[src/rtl/wr_req_assembler.sv]
// wr_req_assembler
//   Buffers AXI AW requests in a FIFO and decodes each address into mem_addr_t
//   plus a one-hot rank-FSM select ({channel,rank}). Each queued request is
//   presented to its FSM as an address phase, followed by BURST_LENGTH W beats
//   streamed to the same FSM. Burst completion is decided by the beat count only.
//   Optional feature macro: WRASM_ERRCHK_EN (sticky last/id mismatch flags on err).
module wr_req_assembler #(
    parameter int ASSEMBLER_DEPTH = 8,
    parameter int BURST_LENGTH    = 8,
    parameter int NUM_FSM         = 8,
    parameter int AXI_DATAWIDTH   = 64
) (
    input  logic                                    clk,
    input  logic                                    rst,
    input  logic                                    aw_valid,
    input  logic [36:0]                             aw,
    output logic                                    aw_ready,
    input  logic                                    w_valid,
    input  logic [AXI_DATAWIDTH+AXI_DATAWIDTH/8+5:0] w,
    output logic                                    w_ready,
    output logic [NUM_FSM-1:0]                      req_valid,
    input  logic [NUM_FSM-1:0]                      fsm_aw_ready,
    output logic [31:0]                             mem_addr,
    output logic [3:0]                              mem_id,
    output logic                                    mem_user,
    output logic                                    data_valid,
    input  logic [NUM_FSM-1:0]                      fsm_w_ready,
    output logic [AXI_DATAWIDTH-1:0]                write_data,
    output logic [AXI_DATAWIDTH/8-1:0]              write_strb,
    output logic                                    last,
    output logic [1:0]                              err
);
    localparam int STRB_W  = AXI_DATAWIDTH / 8;
    localparam int SEL_W   = $clog2(NUM_FSM);
    localparam int CHWIDTH = 1;
    localparam int RKWIDTH = SEL_W - CHWIDTH;
    localparam int PTR_W   = $clog2(ASSEMBLER_DEPTH);
    localparam int CNT_W   = $clog2(BURST_LENGTH);
    localparam logic [CNT_W-1:0] LAST_BEAT = CNT_W'(BURST_LENGTH - 1);
    localparam logic [PTR_W:0]   FULL_CNT  = (PTR_W + 1)'(ASSEMBLER_DEPTH);

    // Channel and rank sit at the top of the address so {channel,rank} is the FSM index.
    typedef struct packed {
        logic [CHWIDTH-1:0]  channel;
        logic [RKWIDTH-1:0]  rank;
        logic [31-SEL_W:0]   offset;
    } mem_addr_t;

    typedef enum logic [1:0] {IDLE = 2'd0, ADDR = 2'd1, DATA = 2'd2} state_t;

    // AW channel fields {id,addr,user}
    logic [3:0]   aw_id;
    mem_addr_t    aw_addr;
    logic         aw_user;
    logic [NUM_FSM-1:0] aw_fsm;

    assign aw_id   = aw[36:33];
    assign aw_addr = mem_addr_t'(aw[32:1]);
    assign aw_user = aw[0];
    assign aw_fsm  = NUM_FSM'(1) << {aw_addr.channel, aw_addr.rank};

    // W channel fields {data,user,id,last,strb}
    logic [AXI_DATAWIDTH-1:0] w_data;
    logic                     w_user;
    logic [3:0]               w_id;
    logic                     w_last;
    logic [STRB_W-1:0]        w_strb;

    assign {w_data, w_user, w_id, w_last, w_strb} = w;

    // Request FIFO storage and control
    logic [3:0]         fifo_id   [ASSEMBLER_DEPTH];
    mem_addr_t          fifo_addr [ASSEMBLER_DEPTH];
    logic               fifo_user [ASSEMBLER_DEPTH];
    logic [NUM_FSM-1:0] fifo_fsm  [ASSEMBLER_DEPTH];
    logic [PTR_W-1:0]   wr_ptr;
    logic [PTR_W-1:0]   rd_ptr;
    logic [PTR_W:0]     fifo_cnt;
    logic [CNT_W-1:0]   beat_cnt;

    state_t state;
    state_t state_nxt;

    logic               push;
    logic               pop;
    logic               addr_acc;
    logic               beat_acc;
    logic [NUM_FSM-1:0] head_fsm;

    assign head_fsm = fifo_fsm[rd_ptr];
    // A full FIFO refuses pushes even if the head pops in the same cycle.
    assign aw_ready = (fifo_cnt != FULL_CNT);
    assign push     = aw_valid & aw_ready;
    assign addr_acc = (state == ADDR) & (|(fsm_aw_ready & head_fsm));
    assign beat_acc = (state == DATA) & w_valid & w_ready;
    assign pop      = beat_acc & (beat_cnt == LAST_BEAT);

    // Entry payload is written on push; it needs no reset since fifo_cnt guards reads.
    always_ff @(posedge clk) begin
        if (push) begin
            fifo_id[wr_ptr]   <= aw_id;
            fifo_addr[wr_ptr] <= aw_addr;
            fifo_user[wr_ptr] <= aw_user;
            fifo_fsm[wr_ptr]  <= aw_fsm;
        end
    end

    // FIFO pointers, occupancy and beat counter.
    always_ff @(posedge clk) begin
        if (rst) begin
            wr_ptr   <= '0;
            rd_ptr   <= '0;
            fifo_cnt <= '0;
            beat_cnt <= '0;
        end else begin
            if (push) wr_ptr <= wr_ptr + 1'b1;
            if (pop)  rd_ptr <= rd_ptr + 1'b1;
            case ({push, pop})
                2'b10:   fifo_cnt <= fifo_cnt + 1'b1;
                2'b01:   fifo_cnt <= fifo_cnt - 1'b1;
                default: fifo_cnt <= fifo_cnt;
            endcase
            if (pop)           beat_cnt <= '0;
            else if (beat_acc) beat_cnt <= beat_cnt + 1'b1;
        end
    end

    // State register.
    always_ff @(posedge clk) begin
        if (rst) state <= IDLE;
        else     state <= state_nxt;
    end

    // Next-state: IDLE -> ADDR on a queued request, ADDR -> DATA on FSM accept,
    // DATA -> IDLE when the final beat is accepted.
    always_comb begin
        state_nxt = state;
        case (state)
            IDLE:    if (fifo_cnt != '0) state_nxt = ADDR;
            ADDR:    if (addr_acc)       state_nxt = DATA;
            DATA:    if (pop)            state_nxt = IDLE;
            default: state_nxt = IDLE;
        endcase
    end

    // Outputs: head entry visible in ADDR/DATA, W passthrough only in DATA.
    always_comb begin
        req_valid  = '0;
        mem_addr   = '0;
        mem_id     = '0;
        mem_user   = 1'b0;
        w_ready    = 1'b0;
        data_valid = 1'b0;
        write_data = '0;
        write_strb = '0;
        last       = 1'b0;
        case (state)
            ADDR: begin
                req_valid = head_fsm;
                mem_addr  = fifo_addr[rd_ptr];
                mem_id    = fifo_id[rd_ptr];
                mem_user  = fifo_user[rd_ptr];
            end
            DATA: begin
                mem_addr   = fifo_addr[rd_ptr];
                mem_id     = fifo_id[rd_ptr];
                mem_user   = fifo_user[rd_ptr];
                w_ready    = |(fsm_w_ready & head_fsm);
                data_valid = w_valid;
                write_data = w_data;
                write_strb = w_strb;
                last       = (beat_cnt == LAST_BEAT);
            end
            default: ;
        endcase
    end

`ifdef WRASM_ERRCHK_EN
    logic [1:0] err_q;
    logic       unused_w;

    assign unused_w = w_user;

    // Sticky protocol checks on accepted beats; they never influence the data flow.
    always_ff @(posedge clk) begin
        if (rst) begin
            err_q <= 2'b00;
        end else if (beat_acc) begin
            if (w_last != (beat_cnt == LAST_BEAT)) err_q[0] <= 1'b1;
            if (w_id != fifo_id[rd_ptr])           err_q[1] <= 1'b1;
        end
    end

    assign err = err_q;
`else
    logic unused_w;

    assign unused_w = ^{w_user, w_id, w_last};
    assign err      = 2'b00;
`endif

endmodule
[config.mk]
export PLATFORM = ihp-sg13g2
export DESIGN_NAME = wr_req_assembler
export DESIGN_NICKNAME = d
export VERILOG_FILES = /design/src/rtl/wr_req_assembler.sv
export SDC_FILE = /design/constraint.sdc
export NUM_CORES = 1
export LEC_CHECK = 0
export ABC_CLOCK_PERIOD_IN_PS = 3370
export BUFFER_PORTS_ARGS = -buffer_cell sg13g2_buf_2
export CAP_MARGIN = 25
export CELL_PAD_IN_SITES_DETAIL_PLACEMENT = 1
export CELL_PAD_IN_SITES_GLOBAL_PLACEMENT = 2
export CORE_MARGIN = 17
export CORE_UTILIZATION = 25
export DETAILED_ROUTE_END_ITERATION = 8
export MAX_ROUTING_LAYER = Metal4
export PLACE_DENSITY_LB_ADDON = 0.1
export SLEW_MARGIN = 0
export SYNTH_ARGS = -nofsm -noshare
export SYNTH_HDL_FRONTEND = slang
export SYNTH_SLANG_ARGS = --single-unit
[constraint.sdc]
create_clock -name clk -period 3.37 [get_ports clk]
set_input_delay 0.337 -clock clk [delete_from_list [all_inputs] [get_ports clk]]
set_output_delay 0.337 -clock clk [all_outputs]
set_load 0.01 [all_outputs]
[ihp-sg13g2_excerpts/config.mk]
# Some lines of ihp-sg13g2/config.mk
# The design's config.mk overrides what is set with ?=.
export DONT_USE_CELLS += \
sg13g2_lgcp_1 \
sg13g2_sighold \
sg13g2_slgcp_1 \
sg13g2_dfrbp_2
export MIN_ROUTING_LAYER    ?= Metal2
export MAX_ROUTING_LAYER    ?= Metal5
[ihp-sg13g2_excerpts/tech.lef]
# Some lines of ihp-sg13g2/lef/sg13g2_tech.lef
LAYER Metal1
  TYPE ROUTING ;
  DIRECTION HORIZONTAL ;
  PITCH 0.42 ;
  WIDTH 0.16 ;
END Metal1
LAYER Metal2
  TYPE ROUTING ;
  DIRECTION VERTICAL ;
  PITCH 0.48 ;
  WIDTH 0.20 ;
END Metal2
LAYER Metal3
  TYPE ROUTING ;
  DIRECTION HORIZONTAL ;
  PITCH 0.42 ;
  WIDTH 0.20 ;
END Metal3
LAYER Metal4
  TYPE ROUTING ;
  DIRECTION VERTICAL ;
  PITCH 0.48 ;
  WIDTH 0.20 ;
END Metal4
LAYER Metal5
  TYPE ROUTING ;
  DIRECTION HORIZONTAL ;
  PITCH 0.42 ;
  WIDTH 0.20 ;
END Metal5
# Some lines of ihp-sg13g2/lef/sg13g2_stdcell.lef
SITE CoreSite
  CLASS CORE ;
  SIZE 0.48 BY 3.78 ;
END CoreSite
[ihp-sg13g2_excerpts/setRC.tcl]
# Some lines of ihp-sg13g2/setRC.tcl
# kohm/um and pF/um, for estimates until the routed wires are extracted.
set_layer_rc -layer Metal2 -resistance 2.53519E-03 -capacitance 1.69121E-04
set_layer_rc -layer Metal3 -resistance 1.54329E-03 -capacitance 1.82832E-04
set_layer_rc -layer Metal4 -resistance 6.31424E-04 -capacitance 1.66454E-04
set_layer_rc -layer Metal5 -resistance 6.84051E-04 -capacitance 8.57431E-05
set_wire_rc -signal -resistance 2.07259E-03 -capacitance 1.73072E-04
set_wire_rc -clock -resistance 2.48603E-03 -capacitance 1.44812E-04
[ihp-sg13g2_excerpts/cells.lib]
/* An excerpt, not the whole library; the values are those that the flow read. It holds, for a
   selection of cell families, the type with the most instances after synthesis of run 1. Some cells
   of the worst setup path after layout of run 1 are included. Some of that path's arcs have their
   delay table, with only the index points near the path's slews and loads. Where several tables fit
   an arc's edges, the slowest sets its delay; tables that set no delay on this path are left out.
   The other tables are samples, cut to their first index points. Other cells, attributes and tables
   are omitted. */
/* ihp-sg13g2/lib/sg13g2_stdcell_typ_1p20V_25C.lib */
library (sg13g2_stdcell_typ_1p20V_25C) {
  delay_model : table_lookup;
  capacitive_load_unit (1,pf);
  leakage_power_unit : "1pW";
  time_unit : "1ns";
  voltage_unit : "1V";
  input_threshold_pct_fall : 50;
  input_threshold_pct_rise : 50;
  nom_temperature : 25;
  nom_voltage : 1.2;
  output_threshold_pct_fall : 50;
  output_threshold_pct_rise : 50;
  slew_lower_threshold_pct_fall : 20;
  slew_lower_threshold_pct_rise : 20;
  slew_upper_threshold_pct_fall : 80;
  slew_upper_threshold_pct_rise : 80;
  operating_conditions (sg13g2_stdcell_typ_1p20V_25C) {
    process : 1;
    temperature : 25;
    voltage : 1.2;
  }
  lu_table_template (TIMING_DELAY_7x7ds1) {
    variable_1 : input_net_transition;
    variable_2 : total_output_net_capacitance;
  }
  power_lut_template (passive_POWER_7x1ds1) {
    variable_1 : input_transition_time;
  }
  cell (sg13g2_a21oi_1) {
    area : 9.072;
    pin (Y) {
      direction : "output";
      function : "!((A1*A2)+B1)";
      timing () {
        related_pin : "A2";
        timing_sense : negative_unate;
        timing_type : combinational;
        cell_fall (TIMING_DELAY_7x7ds1) {
          index_1 ("0.0186, 0.0966");
          index_2 ("0.001, 0.0234");
          values ( \
            "0.0437264, 0.138243", \
            "0.0725252, 0.175583" \
          );
        }
      }
    }
    pin (A1) {
      direction : "input";
      capacitance : 0.00301392;
    }
    pin (A2) {
      direction : "input";
      capacitance : 0.00304949;
    }
    pin (B1) {
      direction : "input";
      capacitance : 0.00287829;
    }
  }
  cell (sg13g2_and2_1) {
    area : 9.072;
    cell_leakage_power : 137.61;
    pin (X) {
      direction : "output";
      function : "(A*B)";
    }
    pin (A) {
      direction : "input";
      capacitance : 0.00254256;
    }
    pin (B) {
      direction : "input";
      capacitance : 0.00253612;
    }
  }
  cell (sg13g2_buf_1) {
    area : 7.2576;
    cell_leakage_power : 110.317;
    pin (X) {
      direction : "output";
      function : "A";
      timing () {
        related_pin : "A";
        timing_sense : positive_unate;
        timing_type : combinational;
        cell_rise (TIMING_DELAY_7x7ds1) {
          index_1 ("0.174, 0.3294, 0.6408");
          index_2 ("0.039, 0.0648, 0.108");
          values ( \
            "0.214343, 0.286279, 0.406452", \
            "0.246186, 0.317797, 0.437829", \
            "0.292117, 0.363637, 0.483223" \
          );
        }
      }
    }
    pin (A) {
      direction : "input";
      capacitance : 0.00226339;
    }
  }
  cell (sg13g2_buf_2) {
    area : 9.072;
    pin (X) {
      direction : "output";
      function : "A";
      timing () {
        related_pin : "A";
        timing_sense : positive_unate;
        timing_type : combinational;
        cell_fall (TIMING_DELAY_7x7ds1) {
          index_1 ("0.0186, 0.0966");
          index_2 ("0.001, 0.0468");
          values ( \
            "0.0610477, 0.122568", \
            "0.0973287, 0.160149" \
          );
        }
      }
    }
    pin (A) {
      direction : "input";
      capacitance : 0.00261926;
    }
  }
  cell (sg13g2_dfrbpq_1) {
    area : 48.9888;
    cell_leakage_power : 510.516;
    pin (Q) {
      direction : "output";
      function : "IQ";
      timing () {
        related_pin : "CLK";
        timing_sense : non_unate;
        timing_type : rising_edge;
        cell_rise (TIMING_DELAY_7x7ds1) {
          index_1 ("0.0186, 0.0966");
          index_2 ("0.0234, 0.039, 0.0648");
          values ( \
            "0.221556, 0.264872, 0.336742", \
            "0.259702, 0.303134, 0.374646" \
          );
        }
      }
    }
    pin (CLK) {
      direction : "input";
      capacitance : 0.00276968;
      internal_power () {
        rise_power (passive_POWER_7x1ds1) {
          index_1 ("0.0186, 0.0966");
          values ( \
            "0.0110468, 0.0106605" \
          );
        }
      }
    }
    pin (D) {
      direction : "input";
      capacitance : 0.00141962;
    }
    pin (RESET_B) {
      direction : "input";
      capacitance : 0.00508666;
    }
    ff (IQ,IQN) {
      clear : "RESET_B'";
      clocked_on : "CLK";
      next_state : "D";
    }
  }
  cell (sg13g2_mux2_1) {
    area : 18.144;
    cell_leakage_power : 246.339;
    pin (X) {
      direction : "output";
      function : "(!S*A0)+(S*A1)";
    }
    pin (A0) {
      direction : "input";
      capacitance : 0.00278055;
    }
    pin (A1) {
      direction : "input";
      capacitance : 0.00288461;
    }
    pin (S) {
      direction : "input";
      capacitance : 0.00505031;
    }
  }
  cell (sg13g2_mux4_1) {
    area : 38.1024;
    pin (X) {
      direction : "output";
      function : "(A0*(!S0*!S1))+(A1*(S0*!S1))+(A2*(!S0*S1))+(A3*(S0*S1))";
      timing () {
        related_pin : "S0";
        timing_sense : negative_unate;
        timing_type : combinational;
        when : "(A2 * !A3 * S1)";
        cell_fall (TIMING_DELAY_7x7ds1) {
          index_1 ("0.0966, 0.174, 0.3294, 0.6408");
          index_2 ("0.001, 0.0234");
          values ( \
            "0.234428, 0.315231", \
            "0.259685, 0.3404", \
            "0.296848, 0.377372", \
            "0.352369, 0.433161" \
          );
        }
      }
    }
    pin (A0) {
      direction : "input";
      capacitance : 0.0027824;
    }
    pin (A1) {
      direction : "input";
      capacitance : 0.00275974;
    }
    pin (A2) {
      direction : "input";
      capacitance : 0.00278105;
    }
    pin (A3) {
      direction : "input";
      capacitance : 0.00284281;
    }
    pin (S0) {
      direction : "input";
      capacitance : 0.00824878;
    }
    pin (S1) {
      direction : "input";
      capacitance : 0.00501805;
    }
  }
  cell (sg13g2_nand2_1) {
    area : 7.2576;
    cell_leakage_power : 81.2456;
    pin (Y) {
      direction : "output";
      function : "!(A*B)";
    }
    pin (A) {
      direction : "input";
      capacitance : 0.00288593;
    }
    pin (B) {
      direction : "input";
      capacitance : 0.00297812;
    }
  }
  cell (sg13g2_nand2b_1) {
    area : 9.072;
    pin (Y) {
      direction : "output";
      function : "!(!A_N*B)";
      timing () {
        related_pin : "B";
        timing_sense : negative_unate;
        timing_type : combinational;
        cell_rise (TIMING_DELAY_7x7ds1) {
          index_1 ("0.0186, 0.0966");
          index_2 ("0.001, 0.0234");
          values ( \
            "0.0261567, 0.0904872", \
            "0.0523392, 0.133828" \
          );
        }
      }
    }
    pin (A_N) {
      direction : "input";
      capacitance : 0.00224218;
    }
    pin (B) {
      direction : "input";
      capacitance : 0.00302537;
    }
  }
}
# [The excerpt's cells in the synthesized netlist of run 1]
[synth_cells_by_type] cell_type="dfrbpq_1" n=378 total_area_um2=18517.8
[synth_cells_by_type] cell_type="mux2_1" n=313 total_area_um2=5679.1
[synth_cells_by_type] cell_type="nand2_1" n=123 total_area_um2=892.7
[synth_cells_by_type] cell_type="buf_1" n=91 total_area_um2=660.4
[synth_cells_by_type] cell_type="mux4_1" n=88 total_area_um2=3353.0
[synth_cells_by_type] cell_type="and2_1" n=85 total_area_um2=771.1
[synth_cells_by_type] cell_type="a21oi_1" n=45 total_area_um2=408.2
[synth_cells_by_type] cell_type="nand2b_1" n=42 total_area_um2=381.0
[synth_cells_by_type] cell_type="buf_2" n=13 total_area_um2=117.9
[synth_cells_by_type] cell_type="other types (24)" n=191 total_area_um2=2300.5
[synth_cells_by_type] cell_type="all cells" n=1369 total_area_um2=33081.8

# [Worst setup path after layout of run 1, arc by arc]
# Loads are pin plus wire capacitance. Wire resistance can move a delay away from a plain table lookup.
[layout_path_start] path_type="register -> output" launch_clock_arrival_ns=0.2809
[layout_arcs] cell_type="dfrbpq_1" pins="CLK to Q" edges="rise to rise" wire_delay_in_ns=0.0000 input_slew_ns=0.0244 load_pF=0.0619 cell_delay_ns=0.3301 out_arrival_ns=0.6110
[layout_arcs] cell_type="buf_1" pins="A to X" edges="rise to rise" wire_delay_in_ns=0.0002 input_slew_ns=0.2547 load_pF=0.0588 cell_delay_ns=0.2853 out_arrival_ns=0.8964
[layout_arcs] cell_type="buf_1" pins="A to X" edges="rise to rise" wire_delay_in_ns=0.0011 input_slew_ns=0.2442 load_pF=0.0604 cell_delay_ns=0.2872 out_arrival_ns=1.1847
[layout_arcs] cell_type="buf_1" pins="A to X" edges="rise to rise" wire_delay_in_ns=0.0015 input_slew_ns=0.2502 load_pF=0.0657 cell_delay_ns=0.3036 out_arrival_ns=1.4898
[layout_arcs] cell_type="buf_1" pins="A to X" edges="rise to rise" wire_delay_in_ns=0.0016 input_slew_ns=0.2717 load_pF=0.0689 cell_delay_ns=0.3163 out_arrival_ns=1.8077
[layout_arcs] cell_type="mux4_1" pins="S0 to X" edges="rise to fall" wire_delay_in_ns=0.0012 input_slew_ns=0.2846 load_pF=0.0114 cell_delay_ns=0.3236 out_arrival_ns=2.1325
[layout_arcs] cell_type="nand2b_1" pins="B to Y" edges="fall to rise" wire_delay_in_ns=0.0002 input_slew_ns=0.0671 load_pF=0.0038 cell_delay_ns=0.0520 out_arrival_ns=2.1847
[layout_arcs] cell_type="a21oi_1" pins="A2 to Y" edges="rise to fall" wire_delay_in_ns=0.0000 input_slew_ns=0.0391 load_pF=0.0048 cell_delay_ns=0.0679 out_arrival_ns=2.2526
[layout_arcs] cell_type="buf_2" pins="A to X" edges="fall to fall" wire_delay_in_ns=0.0001 input_slew_ns=0.0708 load_pF=0.0124 cell_delay_ns=0.1008 out_arrival_ns=2.3534
[layout_capture] arrival_ns=2.3536 required_time_ns=3.0330 slack_ns=0.6794

==> flow_summary.toml, run 1 <==
[sta]
finalSetupViolCount = 0
slew_headroom = 0.706
drv_slew = 0
final.setup.tns_ns = 0
drv_fanout = 0
tightest_slew_ns = 0.736
final.period_utilization = 0.798
timing.final.ws_setup_ns = 0.679
post-route-min-period_ns = 2.69
finalClockSkew_ns = 0.00397
rsz0062_at_grt = "no"
clock.fmax_mhz = 372
hold_violations = 0

[logic_synthesis]
ys.flop_type = "dfrbpq_1"
synth_top_area_frac = 0.560
syn_avg_cell_area_um2 = 24.2
synth-seq-cells = 378
yosysUniqueCellTypes = 33
seq_area_frac_synth = 0.560
yosysMostFrequentCell = "dfrbpq_1"
syn_area_um2 = 33100
synth_commonest_cells = "dfrbpq_1 (378), mux2_1 (313), nand2_1 (123), buf_1 (91), mux4_1 (88)"
synth_area_leader_cell = "dfrbpq_1"
syn-instance-count = 1369
synth_area_leaders = "dfrbpq_1 (56%), mux2_1 (17%), mux4_1 (10%)"
yosys_warnings = 1

[global_route]
grt_max_degree = 9
grt_pass1_vias = 13100
grt_use_total = 0.0817
grt_pass1_wl_mm = 106
gr-total-overflow = 0
grt_antenna_before_repair = 0

[layout]
final_cells = 2031
areaGrowthSynthToFinish_pct = 20.7
final_layout_size_suffix_gt1_frac = 0.154
nets = 2167
n_antenna_cell = 0

[cts]
postCtsResizedCells = 0
cts_max_path_buffers = 3
clockRootBuffer = "buf_16"
cts.sinks = 378
ctsHoldBuffers = 0
post-cts-setup-buffers = 0
htreeDepth = 3
clk_latency_ns = 0.28
clk_pin_slew_ns = 0.03
numCtsBuffers = 57
cts_tree = "built"

[floorplan]
rows = 95
die_area_um2 = 158000
fp.coreArea_um2 = 130000
start_util = 0.254
ios = 258
die_y_um = 398
die_w_um = 398
nWellTaps = 0

[power_and_ir_drop]
powerDensity_nw_per_um2 = 314
p_leak_nw = 5750
irDropWorstVdd_mv = 3.83
p_total_mw = 12.6

[place]
pre_cts_slack_ns = 0.816
io_buffers = 249
post-place-cells = 1973
place.gp.congestion = 0.631
dp_hpwl_mm = 54.8

[critical_path]
endpoint_kind = "output pin"
startpoint_type = "flop"
slowest_delay_ns = 0.33
critPathMaxFanout = 7
cp.arrival_ns = 2.35
critPathMostFrequentCell = "buf_1"
crit_chain = "buf_1 > buf_1 > buf_1 > buf_1 > mux4_1 > nand2b_1 > a21oi_1 > buf_2"
slowest_stage = "dfrbpq_1"
required_ns = 3.03
critical_path_class = "reg2out"

[detailed_routing]
viasPerCell = 5.65
drt.antenna.violating_nets = 0
wl_per_cell_um = 35.8
first_iter_violations = 314
drt-total-wl_mm = 72.8
routed-via-count = 11500
drc = 0
firstDrtPassIters = 4

[hold_path]
min_path_type = "in2reg"

[run]
drv_cap = 0

[outcome]
status = "complete, no violations"
==> layout by cell type, fill, tap and decap left out, drive strengths merged <==
| master | synthesis | routed |
|---|---|---|
| tielo | 1 | 2 |
| a21o | 1 | 1 |
| nand3 | 6 | 6 |
| buf | 159 | 443 |
| inv | 3 | 3 |
| or2 | 1 | 1 |
| nand4 | 5 | 5 |
| a22oi | 5 | 5 |
| and2 | 85 | 85 |
| nor2 | 18 | 18 |
| nor4 | 1 | 1 |
| mux2 | 313 | 313 |
| mux4 | 88 | 88 |
| o21ai | 66 | 66 |
| and3 | 3 | 3 |
| nand3b | 2 | 2 |
| a21oi | 45 | 45 |
| a221oi | 1 | 1 |
| and4 | 3 | 3 |
| dfrbpq | 378 | 378 |
| nor3 | 2 | 2 |
| or3 | 1 | 1 |
| xor2 | 6 | 6 |
| nand2 | 124 | 124 |
| nand2b | 42 | 42 |
| tiehi | 1 | 378 |
| xnor2 | 3 | 3 |
| nor2b | 6 | 6 |
==> per-stage QoR <==
step	cell area [um^2]	utilization	hold WS (ns)
2_1_floorplan	35800	-	0.262
3_3_place_gp	37300	0.286	0.272
3_5_place_dp	37300	0.286	0.275
4_1_cts	39900	0.306	0.153
5_1_grt	39900	0.306	0.152
6_report	39900	0.306	0.209
==> layer usage <==
metal / wire length (um) / part of all wire / up-vias / global-route usage
Metal1: - / - / 6148 / -
Metal2: 41800 / 0.57 / 5298 / 0.149
Metal3: 30800 / 0.42 / 32 / 0.0931
Metal4: 202 / 0.0028 / 0 / 0
Metal5: 0 / 0 / - / -
==> report_power, final <==
part	total [mW]	switching (mW)	internal, mW
registers	7.25	0.225	7.02
clock network	3.88	1.37	2.50
logic	1.43	0.602	0.824
total	12.6	2.20	10.3
==> path summary, 6_finish.rpt <==
| check | end | start | cells past startpoint | slack [ns] |
|---|---|---|---|---|
| worst max-delay path | mem_addr[8] | flop | 8 | 0.68 |
| worst min-delay path | beat_cnt[0] | rst | 2 | 0.21 |
| worst max register to register | fifo_cnt[2] | flop | 9 | 0.97 |
| worst min register to register | fifo_fsm[4][6] | fifo_fsm[4][6] | 2 | 0.28 |
==> final cells by class <==
cell class | count | area, um^2
tie | 380 | 2760
inverter | 3 | 16.3
sequential | 378 | 18500
clock buffer | 58 | 2630
multi-input combinational | 827 | 12800
timing repair buffer | 385 | 3260
fill | 8894 | 90500
==> cells by family (layout without fill, tap and decap cells) <==
group           count (synthesis)  in the layout  synth area share
other cells                     2            380          0.000439
xor+xnor                        9              9           0.00395
compound gates                118            118            0.0329
buf+inv                       162            446            0.0541
mux                           401            401             0.273
flops                         378            378             0.560
simple gates                  299            299            0.0758
==> worst max-delay path, delay by kind of cell (launching register included) <==
family                 cells  cell delay, ns
AOI/OAI and AO/OA          1            0.07
DFF                        1            0.33
and+or+nand+nor            1            0.05
muxes                      1            0.32
buffers and inverters      5            1.30
==> sequential cells by signal, summed over array words and instances (netlist names), named ones only <==
name / cells
fifo_cnt: 4
fifo_fsm: 64
fifo_addr: 256
beat_cnt: 3
fifo_user: 8
fifo_id: 32
rd_ptr: 3
wr_ptr: 3
state: 2
No activity file was read; power rests on OpenSTA's default activity.
==> run 2: changes to the inputs <==
Settings changed: ABC_CLOCK_PERIOD_IN_PS 3370 to 2600.
Clock period 3.37 ns to 2.6 ns, I/O delays scaled along.
==> run 2 against run 1 <==
Register-to-register slack got worse by 0.42 ns. Sequential share of layout area decreased by 0.13 points. Critical path depth increased by 1. Cell count increased by 0.25%. Routed wire length decreased by 1.2%. Core utilization increased by 0.088 points. Sequential cell count unchanged. Largest cell class unchanged. Largest power group unchanged.
==> flow_summary.toml, run 2 (synthesized netlist as in run 1, its figures left out) <==
[sta]
drv_fanout = 0
hold_violations = 0
timing.hold.ws_ns = 0.128
drv_slew = 0
final.setup.tns_ns = 0
clock.fmax_mhz = 428
tightest_slew_ns = 0.624
slew_headroom = 0.751
final.period_utilization = 0.898
finalSetupViolCount = 0
rsz0062_at_grt = "no"
post-route-min-period_ns = 2.33
finalClockSkew_ns = 0.00574

[layout]
areaGrowthSynthToFinish_pct = 21.1
mostFrequentLayoutCells = "dfrbpq_1 (378), tiehi (378), mux2_1 (313)"
final_layout_size_suffix_gt1_frac = 0.166
n_antenna_cell = 0
regMostFlops = "fifo_addr"
final_cells = 2036
largest_reg_flops = 256
top_regs = "fifo_addr: 256 flops, fifo_fsm: 64 flops, fifo_id: 32 flops"
final_area_um2 = 40100
final_core_util = 0.307
nets = 2171

[floorplan]
fp.coreArea_um2 = 130000
start_util = 0.254
rows = 95
ios = 258
nWellTaps = 0
die_w_um = 398
die_area_um2 = 158000
die_y_um = 398

[critical_path]
ff2ff_path_depth = 9
regToRegSetupSlack_ns = 0.55
endpoint_kind = "output pin"
critPathMaxFanout = 8
critical_path_class = "reg2out"
reg2reg_to = "fifo_cnt[1]"
endpoint = "w_ready"
startpoint_type = "flop"
cp.arrival_ns = 2.07
required_ns = 2.34

[global_route]
grt_antenna_before_repair = 0
grt_max_degree = 9
gr-total-overflow = 0
grt_pass1_vias = 13200
grt_use_total = 0.0809
grt_pass1_wl_mm = 106

[power_and_ir_drop]
switching_share = 0.175
p_int_mw = 13.4
clockPowerShare = 0.309
seqPwrFrac = 0.577
power_frac_comb = 0.114
p_sw_mw = 2.85
irDropWorstVdd_mv = 7.80
p_leak_nw = 5750
powerDensity_nw_per_um2 = 407

[cts]
clk_pin_slew_ns = 0.02
ctsHoldBuffers = 0
clk_latency_ns = 0.28
cts_max_path_buffers = 3
clockRootBuffer = "buf_16"
cts.sinks = 378
htreeDepth = 3
cts_tree = "built"
numCtsBuffers = 57

[hold_path]
hold_depth = 2
min_path_type = "in2reg"

[place]
place.gp.congestion = 0.631
io_buffers = 249
dp_hpwl_mm = 54.4
dpl_cell_area_um2 = 37400
post-place-cells = 1977

[detailed_routing]
drc = 0
viasPerCell = 5.63
metal2_length_mm = 40.3
routed-via-count = 11500
wl_per_cell_um = 35.3
firstDrtPassIters = 4
wl_metal3_mm = 31.5
drt-total-wl_mm = 71.9
route.metal4.wl_um = 143
drt.antenna.violating_nets = 0
first_iter_violations = 325

[run]
drv_cap = 0

[outcome]
status = "complete, no violations"
[run 2: metrics by stage]
stage                     power [mW]  setup slack [ns]
after CTS                       16.5           0.00382
final                           16.3             0.265
after floorplan                 10.7              1.05
after detailed placement        11.4             0.359
after global routing            16.9           0.00464
after global placement          11.3             0.354
[run 2: area by class of cell]
cell class,instances,area [um^2]
clock buffers,58,2630
clock inverters,1,5.44
fillers,8879,90400
inverters,3,16.3
multi-input cells,827,12800
flip-flops and latches,378,18500
tie cells,380,2760
repair buffers,389,3370
[run 2: worst max-delay path: stages (launching register included)]
cell,delay [ns]
dfrbpq_1,0.33
buf_2,0.29
mux4_1,0.28
mux2_1,0.18
a22oi_1,0.12
nand4_1,0.14
buf_1,0.15
buf_1,0.12
and2_1,0.09
buf_2,0.09
[run 2: worst min path at each step]
stage / end / startpoint / slack, ns
floorplan: fifo_fsm[4][0] / fifo_fsm[4][0] / 0.26
global placement: fifo_fsm[5][6] / fifo_fsm[5][6] / 0.27
detailed placement: fifo_fsm[5][3] / fifo_fsm[5][3] / 0.28
CTS: state[0] / rst / 0.07
global route: state[0] / rst / 0.07
finish: state[0] / rst / 0.13
[run 2: power groups by stage]
stage | sequential [mW] | combinational [mW] | clock (mW)
floorplan | 9.35 | 1.34 | 0
global placement | 9.47 | 1.88 | 0
detailed placement | 9.48 | 1.89 | 0
CTS | 9.41 | 1.91 | 5.15
global route | 9.47 | 2.07 | 5.37
finish | 9.40 | 1.86 | 5.03
[run 2: routing by layer]
layer,vias to the layer above,share of wire,global-route usage
Metal4,0,0.0020,0
Metal1,6165,-,-
Metal3,20,0.44,0.0958
Metal5,-,0,-
Metal2,5273,0.56,0.143
[run 2: what timing repair did]
item / CTS / global route
hold endpoints to repair: 0 / 0
setup endpoints to repair: 0 / 5
resized for setup: 0 / 3
setup buffers: 0 / 0
==> run 3: changes to the inputs <==
Settings changed: ABC_AREA set to 1.
==> run 3 against run 2 <==
The flow now finishes with violations (max-fanout violations). Sequential share of layout area is 2.6 points lower. Combinational power is 9% higher. Cell count is 53% higher. Hold slack better by 0.033 ns.
==> flow_summary.toml, run 3 <==
[outcome]
status = "finished, violations left"
failed_checks = "max-fanout violations"

[sta]
final.period_utilization = 0.873
clock.fmax_mhz = 440
tightest_slew_ns = 0.748
hold_violations = 0
rsz0062_at_grt = "no"
final.setup.tns_ns = 0
timing.final.ws_setup_ns = 0.329
finalClockSkew_ns = 0.00615
drv_slew = 0
finalSetupViolCount = 0
timing.hold.ws_ns = 0.160
slew_headroom = 0.702
drv_fanout = 1
post-route-min-period_ns = 2.27

[detailed_routing]
first_iter_violations = 458
wl_per_cell_um = 27.0
firstDrtPassIters = 4
drc = 0
drt-total-wl_mm = 84.1
routed-via-count = 16200
viasPerCell = 5.21
route.metal4.wl_um = 249
wl_metal3_mm = 40.3
drt.antenna.violating_nets = 0
metal2_length_mm = 43.6

[logic_synthesis]
synth_commonest_cells = "nand2_1 (438), o21ai_1 (428), dfrbpq_1 (378), inv_1 (298), a21oi_1 (239)"
synth_area_leader_cell = "dfrbpq_1"
synth_top_area_frac = 0.529
yosysUniqueCellTypes = 29
syn-instance-count = 2380
yosys_warnings = 1
yosysMostFrequentCell = "nand2_1"
synth_area_leaders = "dfrbpq_1 (53%), o21ai_1 (11%), nand2_1 (9.1%)"
ys.flop_type = "dfrbpq_1"
synth-seq-cells = 378
syn_area_um2 = 35000
seq_area_frac_synth = 0.529
syn_avg_cell_area_um2 = 14.7

[power_and_ir_drop]
p_leak_nw = 5910
irDropWorstVdd_mv = 9.12
powerDensity_nw_per_um2 = 387

[layout]
regMostFlops = "fifo_addr"
final_common_cell = "nand2_1"
mostFrequentLayoutCells = "nand2_1 (438), o21ai_1 (428), tiehi (378)"
areaGrowthSynthToFinish_pct = 21.4
nets = 3253
largest_reg_flops = 256
top_regs = "fifo_addr: 256 flops, fifo_fsm: 64 flops, fifo_id: 32 flops"
final_cells = 3118
final_core_util = 0.307
final_layout_size_suffix_gt1_frac = 0.118

[critical_path]
critical_path_class = "reg2out"
critPathMaxFanout = 8
worst-path-buf-inv = 6
slowest_stage = "dfrbpq_2"
cp_top_family = "buffers and inverters"
crit_chain = "buf_2 > buf_2 > buf_1 > buf_1 > buf_1 > o21ai_1 > o21ai_1 > o21ai_1 > a21oi_1 > buf_2"
startpoint_type = "flop"
required_ns = 2.34
endpoint_kind = "output pin"
ff2ff_path_depth = 16
regToRegSetupSlack_ns = 0.59
reg2reg_to = "fifo_cnt[3]"
cp.arrival_ns = 2.01
crit_cells = 10
slowest_delay_ns = 0.27

[floorplan]
rows = 98
die_area_um2 = 166000
die_y_um = 408
nWellTaps = 0
ios = 258
start_util = 0.253
fp.coreArea_um2 = 138000
die_w_um = 408

[global_route]
grt_max_degree = 9
grt_pass1_wl_mm = 128
grt_pass1_vias = 18000
grt_antenna_before_repair = 0
grt_use_total = 0.0895
gr-total-overflow = 0

[hold_path]
hold_depth = 2
min_path_type = "in2reg"
min_to = "wr_ptr[0]"
worstHoldStart = "rst"

[place]
dp_hpwl_mm = 66.3
post-place-cells = 3059
pre_cts_slack_ns = 0.354
place.gp.congestion = 0.602
io_buffers = 249

[cts]
clk_latency_ns = 0.29
cts_tree = "built"
clk_pin_slew_ns = 0.03
numCtsBuffers = 57
cts.sinks = 378
post-cts-setup-buffers = 0
clockRootBuffer = "buf_16"
cts_max_path_buffers = 3
htreeDepth = 3

[run]
drv_cap = 0
## run 3: cell count changes in the layout (fill, tap and decap cells not counted), moves of 21 or more
cell      before  now
a21oi_1       45  239
a22oi_1        5   39
and2_1        85    5
buf_1        111  232
inv_1          4  298
mux2_1       313    1
mux4_1        88    0
nand2_1      123  438
nand2b_1      42    1
nand3_1        6   62
nor2_1        18  137
nor2b_1        6   83
nor3_1         2   23
o21ai_1       66  428
## run 3: final cells by class
type                       count  area (um^2)
clock buffer                  58         2630
antenna                        1         5.44
inverter                     304         1680
sequential                   378        18500
tie                          380         2760
fill                       10300        95900
multi-input combinational   1479        12500
timing repair buffer         518         4360
## run 3: repair_timing
action | in CTS | in global routing
pin swaps | 0 | 0
gates resized for setup | 2 | 5
hold buffers | 0 | 0
endpoints found under the setup margin | 3 | 6
## run 3: kinds of logic after synthesis
| group | share of synthesized area |
|---|---|
| buffers and inverters | 0.113 |
| other | 0.000415 |
| AOI/OAI and AO/OA | 0.185 |
| xor gates and xnor gates | 0.000415 |
| and+or+nand+nor | 0.172 |
| muxes | 0.000519 |
| DFF | 0.529 |
## run 3: power breakdown
group	internal [mW]	switching, mW	total, mW
clock network	3.24	1.83	5.08
registers	9.08	0.239	9.32
logic	0.791	1.23	2.02
total	13.1	3.29	16.4
## run 3: worst max path at each step
stage | endpoint
global placement | mem_addr[12]
CTS | mem_addr[17]
global route | mem_addr[15]
detailed placement | mem_addr[11]
floorplan | flop
finish | mem_addr[21]
## run 3: metrics by stage
step | total power [mW] | area, um^2
after floorplan | 10.6 | 37700
after global placement | 11.4 | 39800
after detailed placement | 11.5 | 39800
after CTS | 16.6 | 42500
after global routing | 17.2 | 42500
final | 16.4 | 42500
## run 3: metal layers
layer / GRT usage / vias to the layer above / part of all wire
Metal1: - / 9019 / -
Metal2: 0.149 / 7198 / 0.52
Metal3: 0.113 / 27 / 0.48
Metal4: 0 / 0 / 0.0030
Metal5: - / - / 0
